File: src/rtl/ped_walk_panel_pkg.sv
// Shared types for the pedestrian walk panel: panel FSM states and the
// controller's phase codes, which the traffic light controller also uses.
package ped_walk_panel_pkg;

    typedef enum logic [1:0] {
        IDLE  = 2'd0,
        WAIT  = 2'd1,
        WALK  = 2'd2,
        CLEAR = 2'd3
    } ped_state_t;

    // Controller phase codes; the two all-red codes bracket each road's green.
    typedef enum logic [2:0] {
        PH_MAIN_GREEN  = 3'd0,
        PH_MAIN_YELLOW = 3'd1,
        PH_ALL_RED_A   = 3'd2,
        PH_SIDE_GREEN  = 3'd3,
        PH_SIDE_YELLOW = 3'd4,
        PH_ALL_RED_B   = 3'd5
    } ctrl_phase_t;

endpackage

File: src/rtl/ped_walk_panel_debounce.sv
// Single push-button debouncer: accepts a new level only after it has been
// stable for DEB_CYC consecutive samples, and pulses rise on an accepted press.
module btn_debounce #(
    parameter int DEB_CYC = 4,
    parameter int CNT_W   = 8
) (
    input  logic clk,
    input  logic rst,
    input  logic raw,
    output logic deb,
    output logic rise
);

    logic [CNT_W-1:0] cnt;
    logic             settle;

    assign settle = (raw != deb) && (cnt == CNT_W'(DEB_CYC - 1));

    // Any sample that agrees with the accepted level restarts the count.
    always_ff @(posedge clk) begin
        if (rst) begin
            cnt  <= '0;
            deb  <= 1'b0;
            rise <= 1'b0;
        end else begin
            rise <= settle && raw;
            if (raw == deb) begin
                cnt <= '0;
            end else if (settle) begin
                cnt <= '0;
                deb <= raw;
            end else begin
                cnt <= cnt + 1'b1;
            end
        end
    end

endmodule

File: src/rtl/ped_walk_panel.sv
// Pedestrian side of the walk-request interface: holds debounced walk requests
// and drives the WALK / DONT_WALK lamps from the controller's all-red phase.
module ped_walk_panel
    import ped_walk_panel_pkg::*;
#(
    parameter int DEB_CYC   = 4,
    parameter int WALK_CYC  = 3,
    parameter int FLASH_CYC = 2,
    parameter int CNT_W     = 8
) (
    input  logic             clk,
    input  logic             rst,
    input  logic [3:0]       btn,
    input  logic             main_R,
    input  logic             side_R,
    input  logic             w_s,
    output logic [3:0]       wlk,
    output logic             ped_walk,
    output logic             ped_dont,
    output logic             wait_lmp,
    output logic [CNT_W-1:0] walk_cnt,
    output logic             abort
);

    ped_state_t       state, state_n;
    logic [3:0]       rise;
    logic [3:0]       deb_unused;
    logic             all_red, all_red_d, all_red_rise;
    logic [3:0]       wlk_n;
    logic [CNT_W-1:0] cnt_n;
    logic             walk_n, dont_n, abort_n;

    for (genvar i = 0; i < 4; i++) begin : g_deb
        btn_debounce #(
            .DEB_CYC(DEB_CYC),
            .CNT_W  (CNT_W)
        ) u_deb (
            .clk (clk),
            .rst (rst),
            .raw (btn[i]),
            .deb (deb_unused[i]),
            .rise(rise[i])
        );
    end

    assign all_red      = main_R & side_R;
    assign all_red_rise = all_red & ~all_red_d;

    // Lamps and counter are computed for the state being entered, then registered.
    always_comb begin
        state_n = state;
        wlk_n   = wlk | rise;
        cnt_n   = walk_cnt;
        walk_n  = 1'b0;
        dont_n  = 1'b1;
        abort_n = 1'b0;
        case (state)
            IDLE: begin
                if (|wlk) state_n = WAIT;
            end
            WAIT: begin
                if (all_red_rise) begin
                    state_n = WALK;
                    wlk_n   = '0;
                    cnt_n   = CNT_W'(WALK_CYC + FLASH_CYC);
                    walk_n  = 1'b1;
                    dont_n  = 1'b0;
                end
            end
            WALK: begin
                if (!all_red) begin
                    state_n = IDLE;
                    cnt_n   = '0;
                    abort_n = 1'b1;
                end else begin
                    cnt_n = walk_cnt - 1'b1;
                    if (cnt_n == CNT_W'(FLASH_CYC)) begin
                        state_n = CLEAR;
                    end else begin
                        walk_n = 1'b1;
                        dont_n = 1'b0;
                    end
                end
            end
            CLEAR: begin
                if (!all_red) begin
                    state_n = IDLE;
                    cnt_n   = '0;
                    abort_n = 1'b1;
                end else begin
                    cnt_n = walk_cnt - 1'b1;
                    if (cnt_n == '0) begin
                        state_n = (|wlk) ? WAIT : IDLE;
                    end else begin
                        dont_n = ~ped_dont;
                    end
                end
            end
        endcase
    end

    always_ff @(posedge clk) begin
        if (rst) begin
            state     <= IDLE;
            wlk       <= '0;
            ped_walk  <= 1'b0;
            ped_dont  <= 1'b1;
            wait_lmp  <= 1'b0;
            walk_cnt  <= '0;
            abort     <= 1'b0;
            all_red_d <= 1'b0;
        end else begin
            state     <= state_n;
            wlk       <= wlk_n;
            ped_walk  <= walk_n;
            ped_dont  <= dont_n;
            wait_lmp  <= (|wlk) | w_s;
            walk_cnt  <= cnt_n;
            abort     <= abort_n;
            all_red_d <= all_red;
        end
    end

endmodule

File: config.mk
export PLATFORM = ihp-sg13g2
export DESIGN_NAME = ped_walk_panel
export DESIGN_NICKNAME = d
export VERILOG_FILES = /design/src/rtl/ped_walk_panel_pkg.sv /design/src/rtl/ped_walk_panel_debounce.sv /design/src/rtl/ped_walk_panel.sv
export SDC_FILE = /design/constraint.sdc
export NUM_CORES = 1
export LEC_CHECK = 0
export ABC_AREA = 1
export BUFFER_PORTS_ARGS = -buffer_cell sg13g2_buf_2
export CAP_MARGIN = 30
export CORE_UTILIZATION = 43
export CTS_CLUSTER_SIZE = 4
export DETAILED_ROUTE_END_ITERATION = 16
export MAX_ROUTING_LAYER = Metal4
export PLACE_DENSITY = 0.76
export SYNTH_ARGS = -nofsm -noshare
export SYNTH_HDL_FRONTEND = slang
export SYNTH_SLANG_ARGS = --single-unit
File: constraint.sdc
create_clock -name clk -period 1.1 [get_ports clk]
set_input_delay 0.11 -clock clk [delete_from_list [all_inputs] [get_ports clk]]
set_output_delay 0.11 -clock clk [all_outputs]
set_load 0.1 [all_outputs]
File: ihp-sg13g2_excerpts/config.mk
# Some lines of ihp-sg13g2/config.mk
# A value set with ?= is a default, which the design's own settings replace.
export DONT_USE_CELLS += \
sg13g2_lgcp_1 \
sg13g2_sighold \
sg13g2_slgcp_1 \
sg13g2_dfrbp_2
export MIN_ROUTING_LAYER    ?= Metal2
export MAX_ROUTING_LAYER    ?= Metal5
File: ihp-sg13g2_excerpts/tech.lef
# Some lines of ihp-sg13g2/lef/sg13g2_tech.lef
LAYER Metal1
  TYPE ROUTING ;
  DIRECTION HORIZONTAL ;
  PITCH 0.42 ;
  WIDTH 0.16 ;
END Metal1
LAYER Metal2
  TYPE ROUTING ;
  DIRECTION VERTICAL ;
  PITCH 0.48 ;
  WIDTH 0.20 ;
END Metal2
LAYER Metal3
  TYPE ROUTING ;
  DIRECTION HORIZONTAL ;
  PITCH 0.42 ;
  WIDTH 0.20 ;
END Metal3
LAYER Metal4
  TYPE ROUTING ;
  DIRECTION VERTICAL ;
  PITCH 0.48 ;
  WIDTH 0.20 ;
END Metal4
LAYER Metal5
  TYPE ROUTING ;
  DIRECTION HORIZONTAL ;
  PITCH 0.42 ;
  WIDTH 0.20 ;
END Metal5
# Some lines of ihp-sg13g2/lef/sg13g2_stdcell.lef
SITE CoreSite
  CLASS CORE ;
  SIZE 0.48 BY 3.78 ;
END CoreSite
File: ihp-sg13g2_excerpts/setRC.tcl
# Some lines of ihp-sg13g2/setRC.tcl
# Resistance in kohm and capacitance in pF, per um of wire. Final timing uses extracted values instead.
set_layer_rc -layer Metal2 -resistance 2.53519E-03 -capacitance 1.69121E-04
set_layer_rc -layer Metal3 -resistance 1.54329E-03 -capacitance 1.82832E-04
set_layer_rc -layer Metal4 -resistance 6.31424E-04 -capacitance 1.66454E-04
set_layer_rc -layer Metal5 -resistance 6.84051E-04 -capacitance 8.57431E-05
set_wire_rc -signal -resistance 2.07259E-03 -capacitance 1.73072E-04
set_wire_rc -clock -resistance 2.48603E-03 -capacitance 1.44812E-04
File: ihp-sg13g2_excerpts/cells.lib
/* Excerpt of the cell library that the flow read, with its values unchanged. It holds, for a
   selection of cell families, the type with the most total area after synthesis of the first run.
   Some cells of the worst setup path after layout of the first run are included. Delay tables are
   given for some arcs of that path, cut to the rows and columns near its slews and loads.
   Everything else is left out. */
/* ihp-sg13g2/lib/sg13g2_stdcell_typ_1p20V_25C.lib */
library (sg13g2_stdcell_typ_1p20V_25C) {
  delay_model : table_lookup;
  capacitive_load_unit (1,pf);
  leakage_power_unit : "1pW";
  time_unit : "1ns";
  voltage_unit : "1V";
  nom_temperature : 25;
  nom_voltage : 1.2;
  operating_conditions (sg13g2_stdcell_typ_1p20V_25C) {
    process : 1;
    temperature : 25;
    voltage : 1.2;
  }
  lu_table_template (TIMING_DELAY_7x7ds1) {
    variable_1 : input_net_transition;
    variable_2 : total_output_net_capacitance;
  }
  cell (sg13g2_a21oi_1) {
    area : 9.072;
    cell_leakage_power : 114.477;
    pin (Y) {
      direction : "output";
      function : "!((A1*A2)+B1)";
    }
    pin (A1) {
      direction : "input";
      capacitance : 0.00301392;
      rise_capacitance : 0.00298592;
      fall_capacitance : 0.00304192;
    }
    pin (A2) {
      direction : "input";
      capacitance : 0.00304949;
      rise_capacitance : 0.00309582;
      fall_capacitance : 0.00300316;
    }
    pin (B1) {
      direction : "input";
      capacitance : 0.00287829;
      rise_capacitance : 0.0029488;
      fall_capacitance : 0.00280779;
    }
  }
  cell (sg13g2_buf_4) {
    area : 14.5152;
    pin (X) {
      direction : "output";
      function : "A";
      timing () {
        related_pin : "A";
        timing_sense : positive_unate;
        timing_type : combinational;
        cell_fall (TIMING_DELAY_7x7ds1) {
          index_1 ("0.0186, 0.0966, 0.174");
          index_2 ("0.001, 0.0936, 0.156");
          values ( \
            "0.0624446, 0.126646, 0.162059", \
            "0.0998451, 0.165055, 0.200625", \
            "0.124525, 0.191821, 0.227359" \
          );
        }
      }
    }
    pin (A) {
      direction : "input";
      capacitance : 0.00370215;
      rise_capacitance : 0.0038592;
      fall_capacitance : 0.00354511;
    }
  }
  cell (sg13g2_dfrbpq_1) {
    area : 48.9888;
    cell_leakage_power : 510.516;
    pin (Q) {
      direction : "output";
      function : "IQ";
    }
    pin (CLK) {
      direction : "input";
      capacitance : 0.00276968;
      rise_capacitance : 0.00296935;
      fall_capacitance : 0.00253673;
    }
    pin (D) {
      direction : "input";
      capacitance : 0.00141962;
      rise_capacitance : 0.00140953;
      fall_capacitance : 0.00142972;
    }
    pin (RESET_B) {
      direction : "input";
      capacitance : 0.00508666;
      rise_capacitance : 0.00509659;
      fall_capacitance : 0.00507838;
    }
    ff (IQ,IQN) {
      clear : "RESET_B'";
      clocked_on : "CLK";
      next_state : "D";
    }
  }
  cell (sg13g2_dfrbpq_2) {
    area : 50.8032;
    pin (Q) {
      direction : "output";
      function : "IQ";
      timing () {
        related_pin : "CLK";
        timing_sense : non_unate;
        timing_type : rising_edge;
        cell_fall (TIMING_DELAY_7x7ds1) {
          index_1 ("0.0186, 0.0966");
          index_2 ("0.001, 0.0468, 0.078");
          values ( \
            "0.166796, 0.229169, 0.264228", \
            "0.204373, 0.266674, 0.301771" \
          );
        }
      }
    }
    pin (CLK) {
      direction : "input";
      capacitance : 0.00277906;
      rise_capacitance : 0.00297907;
      fall_capacitance : 0.00254571;
    }
    pin (D) {
      direction : "input";
      capacitance : 0.00142328;
      rise_capacitance : 0.00141333;
      fall_capacitance : 0.00143324;
    }
    pin (RESET_B) {
      direction : "input";
      capacitance : 0.00513072;
      rise_capacitance : 0.00514108;
      fall_capacitance : 0.00512209;
    }
    ff (IQ,IQN) {
      clear : "RESET_B'";
      clocked_on : "CLK";
      next_state : "D";
    }
  }
  cell (sg13g2_inv_1) {
    area : 5.4432;
    cell_leakage_power : 63.0032;
    pin (Y) {
      direction : "output";
      function : "!(A)";
    }
    pin (A) {
      direction : "input";
      capacitance : 0.00286745;
      rise_capacitance : 0.0029192;
      fall_capacitance : 0.00281571;
    }
  }
  cell (sg13g2_nand2_1) {
    area : 7.2576;
    cell_leakage_power : 81.2456;
    pin (Y) {
      direction : "output";
      function : "!(A*B)";
      timing () {
        related_pin : "A";
        timing_sense : negative_unate;
        timing_type : combinational;
        cell_rise (TIMING_DELAY_7x7ds1) {
          index_1 ("0.0186, 0.0966, 0.174");
          index_2 ("0.001, 0.0234");
          values ( \
            "0.022718, 0.0868603", \
            "0.0437056, 0.129513", \
            "0.0541793, 0.163308" \
          );
        }
      }
    }
    pin (A) {
      direction : "input";
      capacitance : 0.00288593;
      rise_capacitance : 0.00292764;
      fall_capacitance : 0.00284422;
    }
    pin (B) {
      direction : "input";
      capacitance : 0.00297812;
      rise_capacitance : 0.00309603;
      fall_capacitance : 0.0028602;
    }
  }
  cell (sg13g2_nand2_2) {
    area : 10.8864;
    pin (Y) {
      direction : "output";
      function : "!(A*B)";
      timing () {
        related_pin : "A";
        timing_sense : negative_unate;
        timing_type : combinational;
        cell_rise (TIMING_DELAY_7x7ds1) {
          index_1 ("0.0186, 0.0966, 0.174");
          index_2 ("0.001, 0.0468");
          values ( \
            "0.0204448, 0.0866931", \
            "0.0389719, 0.129352", \
            "0.0479238, 0.162963" \
          );
        }
      }
    }
    pin (A) {
      direction : "input";
      capacitance : 0.00559162;
      rise_capacitance : 0.00568422;
      fall_capacitance : 0.00549903;
    }
    pin (B) {
      direction : "input";
      capacitance : 0.00571313;
      rise_capacitance : 0.00595231;
      fall_capacitance : 0.00547395;
    }
  }
  cell (sg13g2_nor2_1) {
    area : 7.2576;
    cell_leakage_power : 82.9235;
    pin (Y) {
      direction : "output";
      function : "!(A+B)";
    }
    pin (A) {
      direction : "input";
      capacitance : 0.00304068;
      rise_capacitance : 0.00301218;
      fall_capacitance : 0.00306918;
    }
    pin (B) {
      direction : "input";
      capacitance : 0.00291906;
      rise_capacitance : 0.00299277;
      fall_capacitance : 0.00284534;
    }
  }
  cell (sg13g2_nor2_2) {
    area : 10.8864;
    pin (Y) {
      direction : "output";
      function : "!(A+B)";
      timing () {
        related_pin : "A";
        timing_sense : negative_unate;
        timing_type : combinational;
        cell_rise (TIMING_DELAY_7x7ds1) {
          index_1 ("0.0186, 0.0966");
          index_2 ("0.001, 0.0234");
          values ( \
            "0.0393946, 0.106203", \
            "0.0627281, 0.136898" \
          );
        }
      }
      timing () {
        related_pin : "B";
        timing_sense : negative_unate;
        timing_type : combinational;
        cell_rise (TIMING_DELAY_7x7ds1) {
          index_1 ("0.0186, 0.0966");
          index_2 ("0.001, 0.0234, 0.039");
          values ( \
            "0.0310609, 0.0993172, 0.144975", \
            "0.0515849, 0.133242, 0.179925" \
          );
        }
      }
    }
    pin (A) {
      direction : "input";
      capacitance : 0.00580332;
      rise_capacitance : 0.0057576;
      fall_capacitance : 0.00584904;
    }
    pin (B) {
      direction : "input";
      capacitance : 0.00560432;
      rise_capacitance : 0.00575112;
      fall_capacitance : 0.00545751;
    }
  }
  cell (sg13g2_nor2b_1) {
    area : 9.072;
    pin (Y) {
      direction : "output";
      function : "!(A+!B_N)";
      timing () {
        related_pin : "B_N";
        timing_sense : positive_unate;
        timing_type : combinational;
        cell_fall (TIMING_DELAY_7x7ds1) {
          index_1 ("0.0186, 0.0966");
          index_2 ("0.001, 0.0234, 0.039");
          values ( \
            "0.0589287, 0.112919, 0.147915", \
            "0.0923238, 0.147495, 0.182569" \
          );
        }
      }
    }
    pin (A) {
      direction : "input";
      capacitance : 0.00292348;
      rise_capacitance : 0.00299738;
      fall_capacitance : 0.00284958;
    }
    pin (B_N) {
      direction : "input";
      capacitance : 0.00226593;
      rise_capacitance : 0.00229613;
      fall_capacitance : 0.00223574;
    }
  }
}
* Yosys cells after proc, flatten, opt, wreduce, memory -nomap -nowiden
Cells that the tools add are included.
Storage, ports and cells: bits in registers 59, input port bits 9, output and inout bits 16, logic and storage cells 104
Operators by class: add/sub/neg operators 5, eq/ne operators 20, muxes and demuxes 24, bitwise logic cells 11, reduce and logical (&&, ||, !) cells 24
Operators by type and width (count):
- $eq A8 B2 Y1 const B | 5
- $add A8 B1 Y8 const B | 4
- $mux W8 | 2
- $pmux W8 S2 | 1
- $mux W2 | 6
- $reduce_or A3 Y1 | 4
- $mux W1 | 10
- $reduce_and A2 Y1 | 5
- $logic_and A1 B1 Y1 | 8
- $logic_not A8 Y1 | 1
- $mux W4 | 2
- $pmux W2 S4 | 1
- $sub A8 B1 Y8 const B | 1
- $not A1 Y1 | 7
- $ne A3 B3 Y1 const B | 2
- $eq A1 B1 Y1 | 4
- $eq A2 B2 Y1 const B | 2
- $ne A1 B1 Y1 | 4
- $ne A2 B2 Y1 const B | 2
- $or A4 B4 Y4 | 1
- $reduce_and A4 Y1 | 1
- $reduce_or A2 Y1 | 2
- $reduce_or A4 Y1 | 1
- $pmux W1 S3 | 1
- other kinds (6) | 7

* Longest topological paths before layout
Gate-level depths: netlist of the first run.
depth after elaboration 5, mapped depth 10, mapped depth without buffers 10

* Hierarchy
Synthesis of the first run repeated with hierarchy kept, for this count alone.
Unflattened totals: cells, all modules 338, area, all modules 5247.2 um^2
By module, submodules not included:
- btn_debounce | times used 4, cells each 52, area an instance 849.1 um^2, seq. area each 489.9 um^2
- ped_walk_panel | times used 1, cells each 130, area an instance 1850.7 um^2, seq. area each 930.8 um^2

* Worst setup path before layout of the first run
No wires, ideal clock.
path type register to register, from register walk_cnt[1], to register state[0], library setup time 118 ps, data arrival time 1289 ps, data required time 982 ps, slack -307 ps, stages on the path, launching flop included 10, path buffers 0, period minus slack after synthesis 1407 ps, cell sequence dfrbpq_1 > nor2_2 > nand3_1 > xnor2_1 > nor2_1 > nand3_1 > nand2_1 > nand2_1 > nor2b_1 > nor2b_2
On the way: word-level cells in the longest chain between the ends 4, elaborated cells on any way between the ends 6, those cells by class add/sub: 1; eq/ne: 3; reduce/logical: 2
RTL lines:
- from (decl) | line ped_walk_panel.sv:21 | output logic [CNT_W-1:0] walk_cnt,
- from (signal assigned) | line ped_walk_panel.sv:118 | walk_cnt <= cnt_n;
- $sub A8 B1 Y8 (*) | line ped_walk_panel.sv:76, ped_walk_panel.sv:91
- $eq A8 B2 Y1 or $logic_not A8 Y1 (tied branches) | line ped_walk_panel.sv:77, ped_walk_panel.sv:92
- $ne A3 B3 Y1 (no source line)
- $reduce_and A4 Y1 (no source line) (*)
- to (signal assigned) | line ped_walk_panel.sv:113 | state <= state_n;
- to (decl) | line ped_walk_panel.sv:25 | ped_state_t state, state_n;
Mark *: on every way between the ends. The rest lies on a longest branch, timed or not. A chain may end at the register's enable or synchronous reset.

* Worst setup path in the final report of the first run
from register walk_cnt[0], to register state[0]
Same word-level chain as after synthesis.

* Use of the excerpt's cells after synthesis of the first run
Instances and area:
- dfrbpq_1 | count 59, area of all instances 2890.3 um^2
- nor2_1 | count 54, area of all instances 391.9 um^2
- nand2_1 | count 39, area of all instances 283.0 um^2
- inv_1 | count 37, area of all instances 201.4 um^2
- a21oi_1 | count 13, area of all instances 117.9 um^2
- nor2b_1 | count 6, area of all instances 54.4 um^2
- nor2_2 | count 4, area of all instances 43.5 um^2
- types not in the excerpt (16) | count 92, area of all instances 916.2 um^2
- all cells | count 304, area of all instances 4898.8 um^2

* Worst setup path after layout of the first run, arc by arc
With extracted wires. A load is pins plus wire; the timer also models wire resistance, so a delay can differ from the table's value at that load.
Start of the path: path type register to register, clock arrival at the launching flip-flop 0.3304 ns
Arc by arc:
- dfrbpq_2 | pins CLK->Q, edge in and out rise->fall, input wire delay 0.0000 ns, input slew 0.0306 ns, load 0.0184 pF, cell delay 0.1961 ns, output arrival 0.5265 ns
- nor2_2 | pins A->Y, edge in and out fall->rise, input wire delay 0.0003 ns, input slew 0.0410 ns, load 0.0075 pF, cell delay 0.0659 ns, output arrival 0.5928 ns
- nand3_1 | pins A->Y, edge in and out rise->fall, input wire delay 0.0000 ns, input slew 0.0516 ns, load 0.0069 pF, cell delay 0.0918 ns, output arrival 0.6846 ns
- buf_4 | pins A->X, edge in and out fall->fall, input wire delay 0.0001 ns, input slew 0.0822 ns, load 0.0244 pF, cell delay 0.1091 ns, output arrival 0.7938 ns
- nor2_2 | pins B->Y, edge in and out fall->rise, input wire delay 0.0006 ns, input slew 0.0341 ns, load 0.0080 pF, cell delay 0.0573 ns, output arrival 0.8516 ns
- nand3_1 | pins A->Y, edge in and out rise->fall, input wire delay 0.0000 ns, input slew 0.0534 ns, load 0.0114 pF, cell delay 0.1209 ns, output arrival 0.9725 ns
- nand2_2 | pins A->Y, edge in and out fall->rise, input wire delay 0.0001 ns, input slew 0.1170 ns, load 0.0123 pF, cell delay 0.0652 ns, output arrival 1.0378 ns
- nand3_1 | pins A->Y, edge in and out rise->fall, input wire delay 0.0002 ns, input slew 0.0508 ns, load 0.0082 pF, cell delay 0.0998 ns, output arrival 1.1378 ns
- nand2_1 | pins A->Y, edge in and out fall->rise, input wire delay 0.0001 ns, input slew 0.0926 ns, load 0.0082 pF, cell delay 0.0696 ns, output arrival 1.2074 ns
- nand2_1 | pins A->Y, edge in and out rise->fall, input wire delay 0.0001 ns, input slew 0.0547 ns, load 0.0033 pF, cell delay 0.0510 ns, output arrival 1.2586 ns
- nor2b_1 | pins B_N->Y, edge in and out fall->fall, input wire delay 0.0000 ns, input slew 0.0369 ns, load 0.0081 pF, cell delay 0.0840 ns, output arrival 1.3426 ns
- nor2b_2 | pins A->Y, edge in and out fall->rise, input wire delay 0.0001 ns, input slew 0.0379 ns, load 0.0020 pF, cell delay 0.0388 ns, output arrival 1.3815 ns
At the end point: data arrival time 1.3815 ns, data required time 1.3158 ns, slack -0.0657 ns

==> results of run 1 <==
[cell usage after synthesis]
cell type | number | area (um2)
inv_1 | 37 | 201
dfrbpq_1 | 59 | 2890
xnor2_1 | 2 | 29.0
nor2b_2 | 1 | 12.7
nor2_1 | 54 | 392
nor3_1 | 36 | 327
nand3_1 | 13 | 118
nor4_1 | 5 | 54.4
a221oi_1 | 2 | 29.0
a21o_1 | 4 | 50.8
nor2b_1 | 6 | 54.4
nand4_1 | 1 | 10.9
buf_1 | 2 | 14.5
a21oi_1 | 13 | 118
tiehi | 1 | 7.26
xor2_1 | 5 | 72.6
nand2_1 | 39 | 283
nor2_2 | 4 | 43.5
and2_1 | 5 | 45.4
o21ai_1 | 6 | 54.4
a22oi_1 | 2 | 21.7
nand2b_1 | 6 | 54.4
and4_1 | 1 | 14.5
[metal layers]
metal   vias up  GRT usage (%)
Metal5        -              -
Metal4        0         0.0694
Metal3       50           8.54
Metal2     1005           16.3
Metal1     1297              -
[power by group]
group	switching [mW]	internal [mW]
logic	0.0853	0.0418
registers	0.00848	2.92
clock network	0.639	1.21
[area by class of cell]
type	instances	area, um2	area share (%)
Sequential cell	59	2900	44.0
Multi-Input combinational cell	205	1900	28.9
Timing Repair Buffer	75	660	10.0
Clock buffer	27	464	7.04
Tie cell	59	428	6.49
Inverter	37	207	3.14
Clock inverter	5	27.2	0.413
[cell families after synthesis]
logic type	after synthesis	synth area share [%]
AND/OR/NAND/NOR	171	28.8
flip-flops	59	59.0
buffers and inverters	39	4.41
AO/OA/AOI/OAI	27	5.59
XOR/XNOR	7	2.07
other	1	0.148
[final timing paths]
path	endpoint	slack (ps)	start
setup / recovery	state[0]	-70	walk_cnt[0]
hold / removal	all_red_d	30	main_R
setup reg to reg	state[0]	-70	walk_cnt[0]
hold reg to reg	g_deb[0].u_deb.cnt[0]	280	g_deb[0].u_deb.cnt[0]
[state kept, by name, summed over array words and instances (netlist names)]
signal            cells
abort                 1
all_red_d             1
g_deb.u_deb.cnt      32
g_deb.u_deb.deb       4
g_deb.u_deb.rise      4
ped_dont              1
ped_walk              1
state                 2
wait_lmp              1
walk_cnt              8
wlk                   4
[cell usage in the layout, fill, tap and decap left out, types with 13 or more instances in the layout]
cell | Yosys | final
nand2_2 | 0 | 15
buf_2 | 0 | 26
dfrbpq_1 | 59 | 52
tiehi | 1 | 59
nand3_1 | 13 | 13
nand2_1 | 39 | 24
buf_1 | 2 | 51
nor3_1 | 36 | 34
inv_1 | 37 | 39
nor2_1 | 54 | 48
buf_8 | 0 | 16
[per-stage QoR]
| step | utilization, % | worst slack (ps) |
|---|---|---|
| floorplan | - | -149 |
| global placement | 53.6 | 9.12 |
| detailed placement | 53.6 | -44.8 |
| CTS | 59.3 | -2.03 |
| global route | 60.9 | -169 |
| finish | 60.9 | -65.7 |
[repair_timing]
action,in CTS,in global routing
hold buffers,6,0
endpoints found under the setup margin,6,32
setup buffers,1,8
hold endpoints to repair,5,0
resized for setup,2,33
pin swaps,2,11
[worst reg2reg max path, stage delays in order (launching register included)]
cell      delay [ps]
dfrbpq_2         200
nor2_2            70
nand3_1           90
buf_4            110
nor2_2            60
nand3_1          120
nand2_2           70
nand3_1          100
nand2_1           70
nand2_1           50
nor2b_1           80
nor2b_2           40
==> flow_summary.ini, run 1 <==
[status]
outcome = complete, but fails checks
violations = fanout limit, setup timing

[drt]
drt_iter0_markers = 232
drt_pass1_iterations = 4
route.vias.total = 2352
wl_metal2_um = 4770
drc = 0
top_layer = Metal4
metal3_length_um = 3170
ant_nets = 0
wl_metal4_um = 207
vias_per_cell = 5.04
wl_um = 8150
wl_per_cell_um = 17.4

[worst_hold_path]
hp-class = in -> reg
holdPathStages = 3

[timing]
timing.final.crit_share_pct = 106
slew_headroom_pct = 91.1
fin_skew_ps = 4.79
fin_crit_ps = 1170
setup_viol = 4
rsz0062_at_grt = true
whs_ps = 26.6
layout_setup_ws_ps = -65.7
fmax_mhz = 858
drv_fanout = 1
tightest_slew_ps = 223
final_max_slew_viol_count = 0
finalSetupTns_ps = -149
hold_violations = 0

[critical_path]
crit_slowest_cell = dfrbpq_2
critPathLaunchType = flip-flop
critPathCaptureType = flip-flop
crit_fanout = 4
critical_path_arrival_ps = 1380
worstSetupPathDepth = 11
path_buf_inv = 1
crit_chain = nor2_2, nand3_1, buf_4, nor2_2, nand3_1, nand2_2, nand3_1, nand2_1, nand2_1, nor2b_1, nor2b_2
crit_family = simple AND/OR/NAND/NOR gates
reg2reg_depth = 11
crit_type = reg -> reg
critical_path_required_ps = 1320
cpMostUsedCell = nand3_1
critical-path-max-stage-delay_ps = 200

[place]
io_buffers = 24
finalWeightedCongestion = 0.564
dp_cells = 420
place_area_um2 = 5800
dp_hpwl_um = 5830

[yosys]
synth_cells = 304
synth.avg_cell_area_um2 = 16.1
synth_warnings = 1
yosysSeqAreaShare_pct = 59.0
ys_types = 23
netlist_area_um2 = 4900
ys_ff_latch = 59

[floorplanning]
die_h_um = 142
die_area_um2 = 20100
io_pins = 25
num_rows = 27
die_x_um = 142
fp.coreArea_um2 = 10800
tap_cells = 0
initial_core_util_pct = 45.2

[global_route]
antenna_found_initial = 0
grt_pass1_wl_um = 13400
grt_pass1_vias = 2330
grt-ovfl-total = 0
grt_usage_pct = 8.32
grt_max_degree = 17

[pwr]
vdd_drop_max_uv = 5910
power.density_nw_per_um2 = 744
power_mw = 4.90
p_leak_nw = 300

[clock_tree]
htree_num_levels = 4
cts_sinks = 59
clk_pin_slew_ps = 30
clk_path_buf_depth = 2
clk_latency_ps = 330
cts-buffers-inserted = 17
clockRootBuffer = buf_4
cts_tree = built

[finish]
drive_above_1_share_pct = 19.1
diodes = 0
nFillCells = 559
finish.net_count = 463
final_design_area_no_fill_um2 = 6590
area_growth_pct = 34.6
instances_no_fill = 467

[job]
drv_cap = 0
Power figures use the tool's default switching activity.
==> run 2: changes to the inputs <==
--- a/config.mk
+++ b/config.mk
@@ -8,11 +8,11 @@
 export ABC_AREA = 1
 export BUFFER_PORTS_ARGS = -buffer_cell sg13g2_buf_2
 export CAP_MARGIN = 30
-export CORE_UTILIZATION = 43
+export CORE_UTILIZATION = 50
 export CTS_CLUSTER_SIZE = 4
 export DETAILED_ROUTE_END_ITERATION = 16
 export MAX_ROUTING_LAYER = Metal4
-export PLACE_DENSITY = 0.76
+export PLACE_DENSITY = 0.85
 export SYNTH_ARGS = -nofsm -noshare
 export SYNTH_HDL_FRONTEND = slang
 export SYNTH_SLANG_ARGS = --single-unit
==> run 2 against run 1 <==
Against the previous run:
- the flow still finishes with violations (fanout limit, setup timing)
- global-route usage grew 1.5 points
- core utilization grew 10 points
- non-clock buffer count grew 7
- combinational power is essentially flat
- largest cell class unchanged
==> flow_summary.ini, run 2 (synthesis gave the netlist of run 1 again) <==
[finish]
final_common_cell = tiehi
finish.net_count = 470
diodes = 0
largest_reg_flops = 32
multi_input_area_um2 = 1890
final_design_area_no_fill_um2 = 6630
largest_register = g_deb.u_deb.cnt
top_regs = g_deb.u_deb.cnt (32), walk_cnt (8)
drive_above_1_share_pct = 17.5
area_growth_pct = 35.3
post-route-util_pct = 71.3
regArea_um2 = 2900
nFillCells = 402
final_cell_mix = 59 x tiehi, 55 x buf_1, 51 x dfrbpq_1

[place]
io_buffers = 24
place_area_um2 = 5800
finalWeightedCongestion = 0.571
dp_hpwl_um = 6200

[global_route]
grt-ovfl-total = 0
grt_max_degree = 17
antenna_found_initial = 0
grt_pass1_wl_um = 14200
grt_usage_pct = 9.80
grt_pass1_vias = 2384

[critical_path]
endpoint = state[0]
critical_path_arrival_ps = 1460
critPathCaptureType = flip-flop
crit_fanout = 4
r2r-end = state[0]
critPathLaunchType = flip-flop
crit_type = reg -> reg
reg2reg_depth = 10
timing.critical_path.from = walk_cnt[0]
rr_startpoint = walk_cnt[0]
ff2ff_setup_slack_ps = -140
critical_path_required_ps = 1320

[drt]
route.vias.total = 2471
drc = 0
ant_nets = 0
wl_per_cell_um = 19.0
drt_iter0_markers = 231
drt_pass1_iterations = 4
wl_um = 9000
vias_per_cell = 5.22

[floorplanning]
io_pins = 25
die_x_um = 134
fp.coreArea_um2 = 9300
tap_cells = 0
die_area_um2 = 18000
initial_core_util_pct = 52.7
num_rows = 25
die_h_um = 134

[status]
violations = fanout limit, setup timing
outcome = complete, but fails checks

[pwr]
vdd_drop_max_uv = 5050
p_int_mw = 4.16
p_seq_share_pct = 59.7
p_leak_nw = 211
pwr-share-clk_pct = 37.7
p_sw_share_pct = 15.2
p_sw_mw = 0.746
power.density_nw_per_um2 = 741
pwr-share-comb_pct = 2.6

[clock_tree]
cts_tree = built
clk_latency_ps = 330
cts-buffers-inserted = 17
htree_num_levels = 4
clk_pin_slew_ps = 30
cts_sinks = 59
clockRootBuffer = buf_4
clk_path_buf_depth = 2

[timing]
timing.final.crit_share_pct = 113
setup_viol = 4
layout_setup_ws_ps = -141
finalSetupTns_ps = -437
tightest_slew_ps = 285
rsz0062_at_grt = true
drv_fanout = 1
fin_crit_ps = 1240
final_max_slew_viol_count = 0
hold_violations = 0
slew_headroom_pct = 88.6
fmax_mhz = 806
fin_skew_ps = 5.62

[worst_hold_path]
min_from = main_R
hp-class = in -> reg

[job]
drv_cap = 0
[run 2: layout make-up]
class | instances | share of cell area (%)
inverter | 37 | 3.04
clock buffer | 26 | 6.90
sequential | 59 | 43.8
tie | 59 | 6.46
clock inverter | 5 | 0.411
multi-input combinational | 205 | 28.5
timing repair buffer | 82 | 10.8
[run 2: metal layers]
| layer | wire length, um | global-route usage (%) |
|---|---|---|
| Metal2 | 5190 | 19.2 |
| Metal3 | 3380 | 10.0 |
| Metal4 | 434 | 0.105 |
| Metal5 | 0 | - |
[run 2: what timing repair did]
action / in CTS / in global routing
setup buffers: 6 / 12
resized for setup: 4 / 26
pin swaps: 4 / 9
hold buffers: 6 / 0
setup endpoints to repair: 5 / 19
hold endpoints to repair: 5 / 0
[run 2: through the flow]
step / power [mW] / setup slack (ps) / instances / hold WS [ps]
after floorplan: 3.03 / -149 / 362 / 205
final: 4.91 / -141 / 473 / 33.2
after global placement: 3.06 / 43.5 / 420 / 257
after CTS: 4.92 / -20.7 / 463 / 12.0
after global routing: 5.07 / -240 / 473 / 23.3
after detailed placement: 3.06 / -19.3 / 420 / 259
[run 2: worst min path at each step]
| stage | to | slack, ps | depth (start not counted) |
|---|---|---|---|
| after detailed placement | g_deb[2].u_deb.cnt[0] | 260 | 1 |
| after CTS | all_red_d | 10 | 3 |
| after global placement | g_deb[2].u_deb.cnt[0] | 260 | 1 |
| after global routing | all_red_d | 20 | 3 |
| after floorplan | g_deb[1].u_deb.rise | 210 | 2 |
| final | all_red_d | 30 | 3 |
[run 2: power groups by stage]
| stage | combinational, mW | sequential, mW | clock, mW |
|---|---|---|---|
| detailed placement | 0.106 | 2.96 | 0 |
| floorplan | 0.0640 | 2.96 | 0 |
| finish | 0.130 | 2.93 | 1.85 |
| CTS | 0.121 | 2.93 | 1.88 |
| global placement | 0.103 | 2.95 | 0 |
| global route | 0.145 | 2.93 | 1.99 |
[run 2: worst max-delay path: stages, from the launching register on]
cell	delay (ps)
dfrbpq_2	200
nor2_2	70
nand3_1	150
buf_2	120
xnor2_1	140
nor2_2	100
nand3_1	120
nand2_1	70
nand2_1	50
nor2b_1	80
nor2b_2	40
==> run 3: changes to the inputs <==
--- a/config.mk
+++ b/config.mk
@@ -12,7 +12,7 @@
 export CTS_CLUSTER_SIZE = 4
 export DETAILED_ROUTE_END_ITERATION = 16
 export MAX_ROUTING_LAYER = Metal4
-export PLACE_DENSITY = 0.85
+export PLACE_DENSITY = 0.82
 export SYNTH_ARGS = -nofsm -noshare
 export SYNTH_HDL_FRONTEND = slang
 export SYNTH_SLANG_ARGS = --single-unit
==> constraint.sdc (replaced) <==
create_clock -name clk -period 1.4 [get_ports clk]
set_input_delay 0.14 -clock clk [delete_from_list [all_inputs] [get_ports clk]]
set_output_delay 0.14 -clock clk [all_outputs]
set_load 0.1 [all_outputs]
==> run 3 against run 2 <==
Against the previous run:
- clock-buffer cell count up 1
- sequential share of layout area up 3.3 points
- clock skew down 1.1 ps
- cell count down 9.7%
- clock power down 22%
- sequential power down 22%
- critical path type unchanged
- the flow finishes with violations (fanout limit)
- core utilization down 5.2 points
- die area unchanged
==> flow_summary.ini, run 3 (synthesis gave the netlist of run 1 again) <==
[timing]
setup_viol = 0
fin_crit_ps = 1280
fmax_mhz = 782
tightest_slew_ps = 316
drv_fanout = 1
slew_headroom_pct = 87.4
final_max_slew_viol_count = 0
hold_violations = 0
timing.final.crit_share_pct = 91.3
fin_skew_ps = 4.55

[critical_path]
reg2reg_depth = 10
rr_startpoint = walk_cnt[0]
critical_path_required_ps = 1600
ff2ff_setup_slack_ps = 120
critPathCaptureType = flip-flop
crit_type = reg -> reg
critical_path_arrival_ps = 1480
critPathLaunchType = flip-flop
r2r-end = ped_dont
crit_fanout = 4

[drt]
wl_metal2_um = 4280
ant_nets = 0
drc = 0
vias_per_cell = 5.02
wl_per_cell_um = 17.3
route.vias.total = 2145
drt_iter0_markers = 92
wl_um = 7380
drt_pass1_iterations = 4
wl_metal4_um = 116
top_layer = Metal4
metal3_length_um = 2980

[floorplanning]
die_x_um = 134
die_h_um = 134
tap_cells = 0
fp.coreArea_um2 = 9300
initial_core_util_pct = 52.7
die_area_um2 = 18000
io_pins = 25
num_rows = 25

[finish]
diodes = 0
drive_above_1_share_pct = 11.0
top_regs = g_deb.u_deb.cnt (32), walk_cnt (8)
final_design_area_no_fill_um2 = 6140
finish.net_count = 423
area_growth_pct = 25.4
largest_reg_flops = 32
post-route-util_pct = 66.0
largest_register = g_deb.u_deb.cnt
nFillCells = 471
final_common_cell = tiehi
final_cell_mix = 59 x tiehi, 58 x dfrbpq_1, 54 x nor2_1

[global_route]
grt-ovfl-total = 0
grt_pass1_vias = 2136
grt_usage_pct = 8.61
grt_max_degree = 17
antenna_found_initial = 0
grt_pass1_wl_um = 12200

[job]
drv_cap = 0

[clock_tree]
clockRootBuffer = buf_4
cts_sinks = 59
clk_pin_slew_ps = 30
cts_resized = 0
cts-buffers-inserted = 17
clk_path_buf_depth = 2
clk_latency_ps = 330
cts_tree = built
htree_num_levels = 4

[status]
violations = fanout limit
outcome = complete, but fails checks

[worst_hold_path]
hp-class = in -> reg
holdPathEnd = all_red_d
min_from = main_R
holdPathStages = 3

[pwr]
power.density_nw_per_um2 = 625
vdd_drop_max_uv = 4180
p_leak_nw = 225

[place]
finalWeightedCongestion = 0.558
place_area_um2 = 5550
io_buffers = 24
dp_hpwl_um = 5570
[run 3: changes by cell type in the layout (fill, tap and decap cells not counted), sizes merged]
cell / delta
buf: -45
dlygate4sd3: -1
[run 3: what timing repair did]
| action | in CTS | in global routing |
|---|---|---|
| setup buffers | 0 | 3 |
| endpoints found under the hold margin | 5 | 0 |
| hold buffers | 5 | 0 |
| setup endpoints to repair | 0 | 1 |
[run 3: how the worst max path moves through the flow]
stage	depth (start not counted)	end	slack (ps)	from
after floorplan	9	state[0]	20	walk_cnt[0]
after CTS	9	state[0]	130	walk_cnt[0]
final	10	ped_dont	120	walk_cnt[0]
after detailed placement	9	state[0]	140	walk_cnt[0]
after global routing	11	state[0]	-7	walk_cnt[0]
after global placement	9	state[0]	210	walk_cnt[0]
[run 3: where the power goes]
part           total, mW  switching [mW]  internal, mW
logic             0.0922          0.0638        0.0283
registers           2.30         0.00573          2.29
clock network       1.45           0.496         0.949
[run 3: critical path, cell delays in order, from the launching register on]
cell	delay [ps]
dfrbpq_1	210
nor2_2	100
nand3_1	130
buf_1	120
xnor2_1	120
nor2_1	120
nand3_1	120
buf_1	100
nand2_1	40
a21oi_1	60
nand3_1	40
[run 3: stage by stage]
step	power [mW]	hold WS [ps]	TNS, ps	cells	setup slack, ps
global route	3.96	53.9	-6.81	427	-6.81
finish	3.84	60.9	0	427	122
CTS	3.87	48.4	0	424	129
global placement	2.40	258	0	387	214
floorplan	2.38	235	0	362	18.9
detailed placement	2.40	261	0	387	141
[run 3: layout make-up]
cell class	count	area [um2]	share of cell area, %
sequential	59	2890	47.1
multi-input combinational	205	1790	29.1
clock buffer	27	464	7.56
tie	59	428	6.97
timing repair buffer	35	343	5.58
inverter	37	201	3.28
clock inverter	5	27.2	0.443
[run 3: metal layers]
layer	vias up	track usage [%]
Metal1	1216	-
Metal2	901	17.0
Metal3	28	8.79
Metal4	0	0
Metal5	-	-
